<file path="src/rtl/multi_sync_debounce.sv">
// Multi-channel CDC synchronizer with per-channel debounce filter and edge pulses.
// Each channel is synchronized, then must hold a new level for T cycles before the output follows.
module multi_sync_debounce #(
   parameter int               WIDTH      = 5,
   parameter int               STAGES     = 2,
   parameter int               FILTER_LEN = 4,
   parameter logic [WIDTH-1:0] RESET_VAL  = {WIDTH{1'b0}}
) (
   input  logic             cdc_clk,
   input  logic             cdc_rstn,
   input  logic [WIDTH-1:0] input_signal,
   input  logic             filter_en,
   output logic [WIDTH-1:0] output_signal,
   output logic [WIDTH-1:0] rise_pulse,
   output logic [WIDTH-1:0] fall_pulse,
   output logic             change_any
);

   localparam int               CNT_W   = $clog2(FILTER_LEN + 1);
   localparam logic [CNT_W-1:0] FILT_M1 = CNT_W'(FILTER_LEN - 1);

   logic [WIDTH-1:0] sync_q [STAGES];
   logic [WIDTH-1:0] sync_d [STAGES];
   logic [CNT_W-1:0] cnt_q  [WIDTH];
   logic [CNT_W-1:0] cnt_d  [WIDTH];
   logic [WIDTH-1:0] out_q, out_d;
   logic [WIDTH-1:0] rise_q, rise_d;
   logic [WIDTH-1:0] fall_q, fall_d;
   logic [WIDTH-1:0] sync_out;
   logic [CNT_W-1:0] thr_m1;

   always_comb begin
      sync_d[0] = input_signal;
      for (int s = 1; s < STAGES; s++) begin
         sync_d[s] = sync_q[s-1];
      end
   end

   assign sync_out = sync_q[STAGES-1];

   // Compare against T-1 with >= so a threshold drop mid-count fires on the next differing edge.
   always_comb begin
      thr_m1 = filter_en ? FILT_M1 : '0;
      out_d  = out_q;
      rise_d = '0;
      fall_d = '0;
      for (int i = 0; i < WIDTH; i++) begin
         cnt_d[i] = '0;
         if (sync_out[i] != out_q[i]) begin
            if (cnt_q[i] >= thr_m1) begin
               out_d[i]  = sync_out[i];
               rise_d[i] = sync_out[i];
               fall_d[i] = ~sync_out[i];
            end else begin
               cnt_d[i] = cnt_q[i] + CNT_W'(1);
            end
         end
      end
   end

   always_ff @(posedge cdc_clk) begin
      if (!cdc_rstn) begin
         for (int s = 0; s < STAGES; s++) begin
            sync_q[s] <= RESET_VAL;
         end
         for (int i = 0; i < WIDTH; i++) begin
            cnt_q[i] <= '0;
         end
         out_q  <= RESET_VAL;
         rise_q <= '0;
         fall_q <= '0;
      end else begin
         for (int s = 0; s < STAGES; s++) begin
            sync_q[s] <= sync_d[s];
         end
         for (int i = 0; i < WIDTH; i++) begin
            cnt_q[i] <= cnt_d[i];
         end
         out_q  <= out_d;
         rise_q <= rise_d;
         fall_q <= fall_d;
      end
   end

   assign output_signal = out_q;
   assign rise_pulse    = rise_q;
   assign fall_pulse    = fall_q;
   assign change_any    = |(rise_q | fall_q);

endmodule

</file>
<file path="config.mk">
export PLATFORM = asap7
export DESIGN_NAME = multi_sync_debounce
export DESIGN_NICKNAME = d
export VERILOG_FILES = /design/src/rtl/multi_sync_debounce.sv
export SDC_FILE = /design/constraint.sdc
export NUM_CORES = 1
export LEC_CHECK = 0
export BUFFER_PORTS_ARGS = -buffer_cell BUFx3_ASAP7_75t_R
export CAP_MARGIN = 0
export CORE_MARGIN = 0.75
export CORE_UTILIZATION = 59
export CORNER = BC
export DETAILED_ROUTE_END_ITERATION = 8
export GPL_ROUTABILITY_DRIVEN = 0
export MAX_ROUTING_LAYER = M5
export PLACE_DENSITY = 0.89
export SYNTH_ARGS = -nofsm -noshare
export SYNTH_HDL_FRONTEND = slang
export SYNTH_SLANG_ARGS = --single-unit
export TNS_END_PERCENT = 100
</file>
<file path="constraint.sdc">
# times in ps, capacitances in fF
create_clock -name cdc_clk -period 270 [get_ports cdc_clk]
set_clock_uncertainty 10 [all_clocks]
set_input_delay 13.5 -clock cdc_clk [delete_from_list [all_inputs] [get_ports cdc_clk]]
set_output_delay 13.5 -clock cdc_clk [all_outputs]
set_load 0.5 [all_outputs]
</file>
==> Word-level counts from Yosys, hierarchy flattened <==
Memories as Yosys holds them, arrays and structs flattened.
Cells that the tools add are included.
W data, S select, Z words.
{ "totals": {"ram_bits": 25, "register_bits": 15, "out_inout_bits": 16, "n_memories": 2} }
{ "memory_table": {"columns": ["name", "depth", "word_bits", "rd", "rd_ports_with_merged_regs", "write_ports", "line", "text"], "rows": [
  ["cnt_q", 5, 3, 5, 0, 5, "24", "logic [CNT_W-1:0] cnt_q [WIDTH];"],
  ["sync_q", 2, 5, 2, 0, 2, "22", "logic [WIDTH-1:0] sync_q [STAGES];"]
]} }
{ "classes": {"order_cmp": 5, "n_eq_ne": 5, "n_reduce_logical": 11, "bitwise_logic": 13, "n_addsub": 5, "mux": 20} }
{ "op_table": {"columns": ["op", "n"], "rows": [
  ["$mux W3", 15],
  ["$add A3 B1 Y3 const B", 5],
  ["$ge A3 B2 Y1", 5],
  ["$reduce_and A3 Y1", 5],
  ["$mux W5", 2],
  ["$reduce_and A2 Y1", 5],
  ["$or A1 B1 Y1", 7],
  ["$ne A1 B1 Y1", 5],
  ["$not A1 Y1", 5],
  ["$or A5 B5 Y5", 1],
  ["$reduce_or A5 Y1", 1],
  ["$mux W1", 2],
  ["$mux W2", 1]
]} }

==> Longest topological paths before layout <==
Gate-level depths: netlist (run 1).
{ "logic_depth": {"depth_word": 5, "ltp_mapped": 3, "mapped_depth_nobuf": 3} }

==> Worst setup path after synthesis (run 1) <==
OpenSTA, ideal clock, no wires.
{ "synth_path": {"path_kind": "register -> register", "from": "memory cnt_q[0][6] (netlist bit)", "to": "register out_q[2] (netlist: output_signal[2])", "path_stages_with_launch": 4, "setup_time_ps": 10.1, "path_slack_ps": 143.2, "arrival_ps": 106.7, "synth_period_minus_slack_ps": 126.8, "t_required_ps": 249.9, "path_cell_list": "DFFHQNx1 -> OA211x2 -> OR2x2 -> OA211x2"} }
{ "synth_rtl": {"columns": ["element", "line", "text"], "rows": [
  ["from (decl)", "24", null],
  ["to (signal assigned)", "79", "out_q <= out_d;"],
  ["to (decl)", "26", "logic [WIDTH-1:0] out_q, out_d;"]
]} }

==> Worst setup path after layout (run 1) <==
{ "layout_path": {"from": "register fall_q[0] (netlist: fall_pulse[0])", "to": "output port change_any"} }
{ "layout_via": {"elab_chain_cells": 2} }
{ "layout_lines": {"columns": ["element", "line", "text"], "rows": [
  ["from (decl)", "28", "logic [WIDTH-1:0] fall_q, fall_d;"],
  ["from (signal assigned)", "81", "fall_q <= fall_d;"],
  ["$or A5 B5 Y5", "88", "assign change_any = |(rise_q | fall_q);"],
  ["$reduce_or A5 Y1", "88", null],
  ["to (decl)", "16", "output logic change_any"]
]} }
No other way between the ends.

==> flow_summary.yaml, run 1 <==
synthesis:
  seq_area_frac_synth_pct: 59.3
  synth_cells: 137
  ys_types: 11
  ys_ff_latch: 40
  yosysWarningCount: 2
  synth_area_um2: 19.7
  synth.avg_cell_area_um2: 0.144
die:
  die-area_um2: 52.9
  die_x_um: 7.27
  rows: 21
  fp.coreArea_um2: 32.5
  start_util_pct: 60.6
  num_io_pins: 24
  die_h_um: 7.27
power:
  total_leakage_power_nw: 15.1
  cellPowerDensity_mw_per_mm2: 15700
  pwr-share-seq_pct: 60.0
  power_frac_comb_pct: 11.4
  clkPwrFrac_pct: 28.6
  switching_share_pct: 22.8
  irDropWorstVdd_mv: 11.1
  power.internal_w: 0.000301
  switchingPower_w: 0.0000887
final_layout:
  insertedDiodeCount: 0
  synthToLayoutAreaGrowth_pct: 25.7
  num-nets-final: 193
  mostFrequentLayoutCell: "DFFHQNx1"
  fin_util_pct: 76.2
  drive_gt1_share_pct: 45.7
  layout_common_cells: "DFFHQNx1, INVx1, BUFx2, BUFx3, AND3x1"
cts:
  clock_latency_ps: 38
  cts_setup_buffers: 0
  tritoncts: "done"
  cts_made_buffers: 5
  path_clk_slew_ps: 25
  cts_root_buffer: "BUFx2"
  cts_hold_buf: 16
  htreeDepth: 2
  cts_resized: 0
  cts_sinks: 40
  clock_path_buffers: 2
place:
  hpwl_um: 209
  port_buffers: 23
routing:
  first_iter_violations: 26
  routed_wl_um: 278
  wl_per_cell_um: 1.22
  ant_nets: 0
  routed-via-count: 1193
  viasPerCell: 5.23
  drc_errors: 0
  drtPass1Iterations: 2
sta:
  report.final.hold_viol_count: 0
  drv_slew: 0
  max-slew-margin-rel_pct: 87.4
  finalCritPeriodShare_pct: 62.8
  fmax_ghz: 5.90
  setup_viol: 0
  holdWs_ps: 1.42
  min_period_ps: 170
  tightest_slew_ps: 40.5
  fin_tns_setup_ps: 0
  rsz0062_at_grt: "false"
status:
  status: "completed"
worst_setup_path:
  criticalPathCategory: "register to primary output"
  cp_max_fo: 2
  worstPathRequired_ps: 247
  critPathArrivalTime_ps: 146
  start_kind: "register"
  end_kind: "primary output"
global_route:
  gr-total-overflow: 0
  grt_pass1_wl_um: 478
  grt_pass1_vias: 1208
  grt_start_max_net_pins: 23
  grt_usage_pct: 9.93
run:
  drv_cap: 0
worst_hold_path:
  hold_class: "input port to register"
layer usage:
layer,global-route usage [%],routed length (µm)
M5,2.58,7
M2,13.1,95
M4,4.01,26
M7,-,0
M6,-,0
M3,17.3,148
Yosys cell counts:
library cell	count	area, µm²
AND4x1	5	0.510
AND3x1	18	1.57
DFFHQNx1	40	11.7
INVx1	31	1.36
AND2x2	15	1.31
TIELOx1	1	0.0437
OA211x2	10	1.17
OR2x2	5	0.437
NAND2x1	2	0.175
XOR2x2	8	1.28
BUFx2	2	0.146
area by class of cell:
class | instances | area [µm²]
fillers | 135 | 7.73
inverters | 31 | 1.36
clock buffers | 8 | 0.627
multi-input cells | 63 | 6.46
flip-flops and latches | 40 | 11.7
tie cells | 5 | 0.219
repair buffers | 39 | 3.18
well taps | 42 | 1.22
worst max-delay path, stage by stage (launching register included):
cell and delay [ps]:
DFFHQNx1 44, AND4x1 23, AND4x1 22, INVx1 6, BUFx3 12
state kept, by name, summed over array words and instances, names as in the netlist:
name and cells:
output_signal 5, rise_pulse 5, sync_q 10, cnt_q 15, fall_pulse 5
kinds of logic after synthesis:
kind of cell | Yosys count | share of synthesized area, %
other | 1 | 0.222
flip-flops | 40 | 59.3
AO/OA/AOI/OAI | 10 | 5.93
buffers and inverters | 33 | 7.64
AND/OR/NAND/NOR | 45 | 20.4
XOR/XNOR | 8 | 6.52
metrics by stage:
| stage | std cells | power [W] | worst slack (ps) | cell area [µm²] |
|---|---|---|---|---|
| CTS | 228 | 0.000391 | 100 | 24.7 |
| global route | 228 | 0.000400 | 94.9 | 24.7 |
| floorplan | 141 | 0.000270 | 143 | 19.8 |
| global placement | 204 | 0.000280 | 140 | 22.9 |
| detailed placement | 204 | 0.000282 | 139 | 22.9 |
| finish | 228 | 0.000389 | 100 | 24.7 |
worst paths after layout:
check	slack, ps	startpoint	end	cells past startpoint
max	100	fall_pulse[0]	change_any	4
min	1	cdc_rstn	sync_q[0][6]	3
max reg2reg	142	output_signal[4]	fall_pulse[4]	3
min reg2reg	29	sync_q[0][8]	fall_pulse[3]	1
power groups by stage:
stage | combinational, W | sequential (W) | clock (W)
floorplan | 0.0000277 | 0.000242 | 0
global placement | 0.0000383 | 0.000242 | 0
detailed placement | 0.0000394 | 0.000242 | 0
CTS | 0.0000444 | 0.000234 | 0.000112
global route | 0.0000467 | 0.000234 | 0.000119
finish | 0.0000444 | 0.000234 | 0.000111
(Power assumes the default switching activity.)
==> run 2, diff against run 1 <==
CORE_UTILIZATION = 55   (was 59)
PLACE_DENSITY = 0.84   (was 0.89)
clock period = 160 ps   (was 270 ps; I/O delays follow)
==> run 2 against run 1 <==
Net effect:
- the run now ends with setup timing unresolved
- worst setup slack got worse by 100 ps
- flip-flop and latch count did not move
- critical path depth did not move
- total power rose by 88%
- wire length rose by 4.0%
- sequential power rose by 68%
- first-iteration DRC count fell by 19%
- sequential share of layout area fell by 0.87 points
- register-to-register slack got worse by 110 ps
- die area rose by 5.8%
- largest cell class unchanged
- largest power group unchanged
==> flow_summary.yaml, run 2 (synthesis gave the netlist of run 1 again) <==
worst_setup_path:
  r2r-end: "output_signal[0]"
  r2r-start: "cnt_q[0][0]"
  criticalPathCategory: "register to primary output"
  start_kind: "register"
  r2r_cells: 3
  critical_path.max_stage_delay_ps: 43
  r2r_setup_slack_ps: 31
  critPathArrivalTime_ps: 145
  slowest_stage: "DFFHQNx1"
  crit_path_cell_trace: "AND4x1 -> AND4x1 -> INVx1 -> BUFx3"
  crit_top_cell: "AND4x1"
  worstPathRequired_ps: 142
  end_kind: "primary output"
  cp_max_fo: 2
die:
  die_x_um: 7.48
  die_h_um: 7.48
  start_util_pct: 58.4
  num_io_pins: 24
  rows: 21
  die-area_um2: 56.0
  fp.coreArea_um2: 33.7
global_route:
  grt_usage_pct: 9.43
  gr-total-overflow: 0
  grt_pass1_wl_um: 503
  grt_start_max_net_pins: 17
  grt_pass1_vias: 1199
place:
  dp_slack_ps: 28.9
  hpwl_um: 211
  place_area_um2: 22.9
  place_inst: 204
  port_buffers: 23
cts:
  clock_latency_ps: 39
  clock_path_buffers: 2
  cts_resized: 0
  cts_root_buffer: "BUFx2"
  htreeDepth: 2
  cts_made_buffers: 5
  path_clk_slew_ps: 25
  tritoncts: "done"
  cts_sinks: 40
worst_hold_path:
  hold_end: "sync_q[0][1]"
  hold_class: "input port to register"
  hp-start: "input_signal[1]"
  worstHoldPathCells: 5
power:
  irDropWorstVdd_mv: 7.07
  cellPowerDensity_mw_per_mm2: 29000
  total_leakage_power_nw: 15.6
final_layout:
  num-nets-final: 195
  largest_registers: "cnt_q x15, sync_q x10"
  drive_gt1_share_pct: 46.3
  largest_register: "cnt_q"
  synthToLayoutAreaGrowth_pct: 28.1
  mostFrequentLayoutCell: "DFFHQNx1"
  largest_reg_flops: 15
  final_area_um2: 25.2
  insertedDiodeCount: 0
  final_cells: 230
  layout_common_cells: "DFFHQNx1, INVx1, BUFx2, BUFx3, AND3x1"
routing:
  route.m3.wl_um: 146
  wl_m2_um: 110
  routed_wl_um: 289
  drtPass1Iterations: 2
  wl_m4_um: 21
  routed-via-count: 1159
  wl_per_cell_um: 1.26
  first_iter_violations: 21
  viasPerCell: 5.04
  ant_nets: 0
  drc_errors: 0
run:
  drv_cap: 0
status:
  violations: "setup timing"
  status: "finished, violations left"
sta:
  fin_ws_ps: -3.29
  setup_viol: 1
  report.final.hold_viol_count: 0
  finalCritPeriodShare_pct: 102
  max-slew-margin-rel_pct: 91.4
  drv_slew: 0
  tightest_slew_ps: 27.5
  min_period_ps: 163
  fmax_ghz: 6.12
  rsz0062_at_grt: "true"
run 2: changes by cell type in the layout (fill, tap and decap cells not counted), sizes merged:
cell and delta:
BUF +2
run 2: area by class of cell:
class / instances / area (µm²)
Tap cell: 42 / 1.22
Multi-Input combinational cell: 63 / 6.46
Fill cell: 171 / 8.49
Inverter: 31 / 1.36
Sequential cell: 40 / 11.7
Clock buffer: 8 / 0.948
Tie cell: 5 / 0.219
Timing Repair Buffer: 41 / 3.32
run 2: worst max path at each step:
stage / startpoint / end / slack [ps] / depth (start not counted)
2_1_floorplan: cnt_q[0][6] / output_signal[2] / 33 / 3
3_3_place_gp: cnt_q[0][3] / output_signal[1] / 30 / 3
3_5_place_dp: sync_q[0][6] / rise_pulse[1] / 29 / 3
4_1_cts: fall_pulse[0] / change_any / -4 / 4
5_1_grt: rise_pulse[3] / change_any / -10 / 4
6_report: fall_pulse[0] / change_any / -3 / 4
run 2: per-stage QoR:
step | power, W | hold WS, ps | utilization (%) | setup TNS [ps]
after floorplan | 0.000455 | 0.153 | - | 0
after global placement | 0.000473 | 10.9 | 68.1 | 0
after detailed placement | 0.000475 | 11.1 | 68.1 | 0
after CTS | 0.000734 | 2.62 | 74.8 | -4.43
after global routing | 0.000751 | 2.16 | 74.8 | -10.2
final | 0.000732 | 4.03 | 74.8 | -3.29
run 2: routing by layer:
layer | vias to the layer above | share of wire (%) | global-route usage, %
M1 | 519 | - | -
M2 | 574 | 38 | 13.8
M3 | 53 | 51 | 15.2
M4 | 13 | 7.3 | 2.58
M5 | 0 | 3.5 | 3.73
M6 | 0 | 0 | -
M7 | - | 0 | -
run 2: what timing repair did:
item,4_1_cts,5_1_grt
setup endpoints to repair,1,1
hold buffers,18,0
setup buffers,0,0
pin swaps,1,0
endpoints found under the hold margin,33,0
run 2: where the power goes:
group          internal (W)   total, W  switching, W
Sequential         0.000387   0.000394    0.00000784
Clock              0.000141   0.000261      0.000119
Combinational     0.0000487  0.0000764     0.0000278
Total              0.000577   0.000732      0.000155
run 2: worst max-delay path: cells and delay by family (launching register included):
kind | cells | cell delay (ps)
buffers and inverters | 2 | 18
DFF | 1 | 43
and+or+nand+nor | 2 | 46
==> run 3, diff against run 2 <==
ABC_AREA = 1   (was unset)
CORE_UTILIZATION = 57   (was 55)
PLACE_DENSITY = 0.85   (was 0.84)
==> run 3 against run 2 <==
Net effect:
- the run now ends clean
- total power fell by 2.5%
- first-iteration DRC count fell by 57%
- hold slack got worse by 1.1 ps
- global-route usage fell by 0.95 points
- via count rose by 12%
- combinational power rose by 29%
- flip-flop and latch count did not move
- maximum frequency rose by 7.7%
- largest power group unchanged
==> flow_summary.yaml, run 3 <==
sta:
  fin_tns_setup_ps: 0
  holdWs_ps: 2.92
  report.final.hold_viol_count: 0
  min_period_ps: 152
  rsz0062_at_grt: "false"
  max-slew-margin-rel_pct: 86.8
  fmax_ghz: 6.59
  finalCritPeriodShare_pct: 94.8
  tightest_slew_ps: 42.4
  drv_slew: 0
  setup_viol: 0
routing:
  routed-via-count: 1299
  routed_wl_um: 296
  ant_nets: 0
  wl_m4_um: 16
  drc_errors: 0
  wl_per_cell_um: 1.11
  viasPerCell: 4.88
  first_iter_violations: 9
  wl_m2_um: 103
  route.m3.wl_um: 165
  dr.max_layer_used: "M5"
  drtPass1Iterations: 2
place:
  place_area_um2: 27.6
  hpwl_um: 239
  port_buffers: 23
final_layout:
  largest_registers: "cnt_q x15, sync_q x10"
  largest_reg_flops: 15
  regArea_um2: 11.7
  mostFrequentLayoutCell: "DFFHQNx1"
  drive_gt1_share_pct: 42.7
  insertedDiodeCount: 0
  layout_common_cells: "DFFHQNx1, BUFx2, INVx1"
  nFillCells: 204
  multi_input_area_um2: 11.0
  final_area_um2: 29.9
  num-nets-final: 225
  synthToLayoutAreaGrowth_pct: 21.9
  largest_register: "cnt_q"
global_route:
  grt_pass1_vias: 1397
  grt_pass1_wl_um: 539
  grt_usage_pct: 8.48
  grt_start_max_net_pins: 17
  gr-total-overflow: 0
cts:
  tritoncts: "done"
  cts_setup_buffers: 0
  path_clk_slew_ps: 26
  cts_made_buffers: 5
  cts_sinks: 40
  clock_path_buffers: 2
  cts_resized: 0
  cts_hold_buf: 21
  htreeDepth: 2
  clock_latency_ps: 39
  cts_root_buffer: "BUFx2"
die:
  num_io_pins: 24
  fp.coreArea_um2: 42.3
  start_util_pct: 57.9
  die_x_um: 8.06
  die_h_um: 8.06
  rows: 24
  die-area_um2: 64.9
synthesis:
  synth.top_cell.area_share_pct: 47.6
  synth_area_um2: 24.5
  ys_ff_latch: 40
  ys_types: 19
  synth_common_cells: "DFFHQNx1, INVx1, NOR2x1"
  synthTopCellsByArea: "DFFHQNx1, NOR2x1, NOR3x1"
  synth_cells: 165
  synthFlopType: "DFFHQNx1"
  yosys.area.top_type: "DFFHQNx1"
  synth-async-reset-ratio_pct: 0
  seq_area_frac_synth_pct: 47.6
  synth_most_common_cell: "DFFHQNx1"
  yosysWarningCount: 2
  synth.avg_cell_area_um2: 0.148
worst_setup_path:
  critical_path.max_stage_delay_ps: 44
  critPathArrivalTime_ps: 134
  crit_path_cell_trace: "NAND2x1 -> NOR2x1 -> NAND3x1 -> BUFx3"
  slowest_stage: "DFFHQNx1"
  end_kind: "primary output"
  path_buf_inv: 1
  critPathTopFamily: "flip-flops"
  worstPathRequired_ps: 142
  cp_max_fo: 2
  criticalPathCategory: "register to primary output"
  start_kind: "register"
run:
  drv_cap: 0
worst_hold_path:
  hold_class: "input port to register"
power:
  irDropWorstVdd_mv: 5.51
  cellPowerDensity_mw_per_mm2: 23900
  p_total_w: 0.000713
  total_leakage_power_nw: 17.6
status:
  status: "completed"
run 3: worst min-delay path, stage by stage:
cell	delay, ps
BUFx2	10
BUFx3	17
NAND2x2	9
OAI21x1	11
NOR2x1	9
run 3: area by class of cell:
cell class,count,area share [%]
clock inverters,1,0.244
well taps,48,4.69
inverters,27,4.25
tie cells,5,0.732
flip-flops and latches,40,39.1
repair buffers,44,11.9
clock buffers,7,2.25
multi-input cells,94,36.9
run 3: path summary, 6_finish.rpt:
check	startpoint	end	slack [ps]	depth (start not counted)
min	filter_en	fall_pulse[0]	3	5
min reg2reg	sync_q[0][4]	sync_q[0][9]	22	1
max reg2reg	cnt_q[0][3]	output_signal[1]	30	5
max	fall_pulse[0]	change_any	8	4
run 3: metrics by stage:
step	setup WS, ps	util (%)	instances
floorplan	35.3	-	169
global placement	32.1	65.2	237
detailed placement	28.6	65.2	237
CTS	6.52	70.5	266
global route	0.787	70.5	266
finish	8.33	70.5	266
run 3: per-layer routing:
layer | global-route usage (%) | vias up
M1 | - | 584
M4 | 2.84 | 9
M3 | 14.7 | 35
M7 | - | -
M2 | 11.3 | 671
M5 | 2.72 | 0
M6 | - | 0
run 3: power by group:
part,leakage [nW],total (W),switching [W],internal [W]
Sequential,6.47,0.000398,0.0000115,0.000386
Combinational,10.6,0.0000985,0.0000491,0.0000494
Clock,0.538,0.000217,0.000121,0.0000958
run 3: cell families after synthesis:
logic type	after synthesis	synth area share [%]
xor gates and xnor gates	6	3.93
AOI/OAI and AO/OA	10	4.40
other	1	0.179
and+or+nand+nor	78	36.7
buffers and inverters	30	7.20
DFF	40	47.6
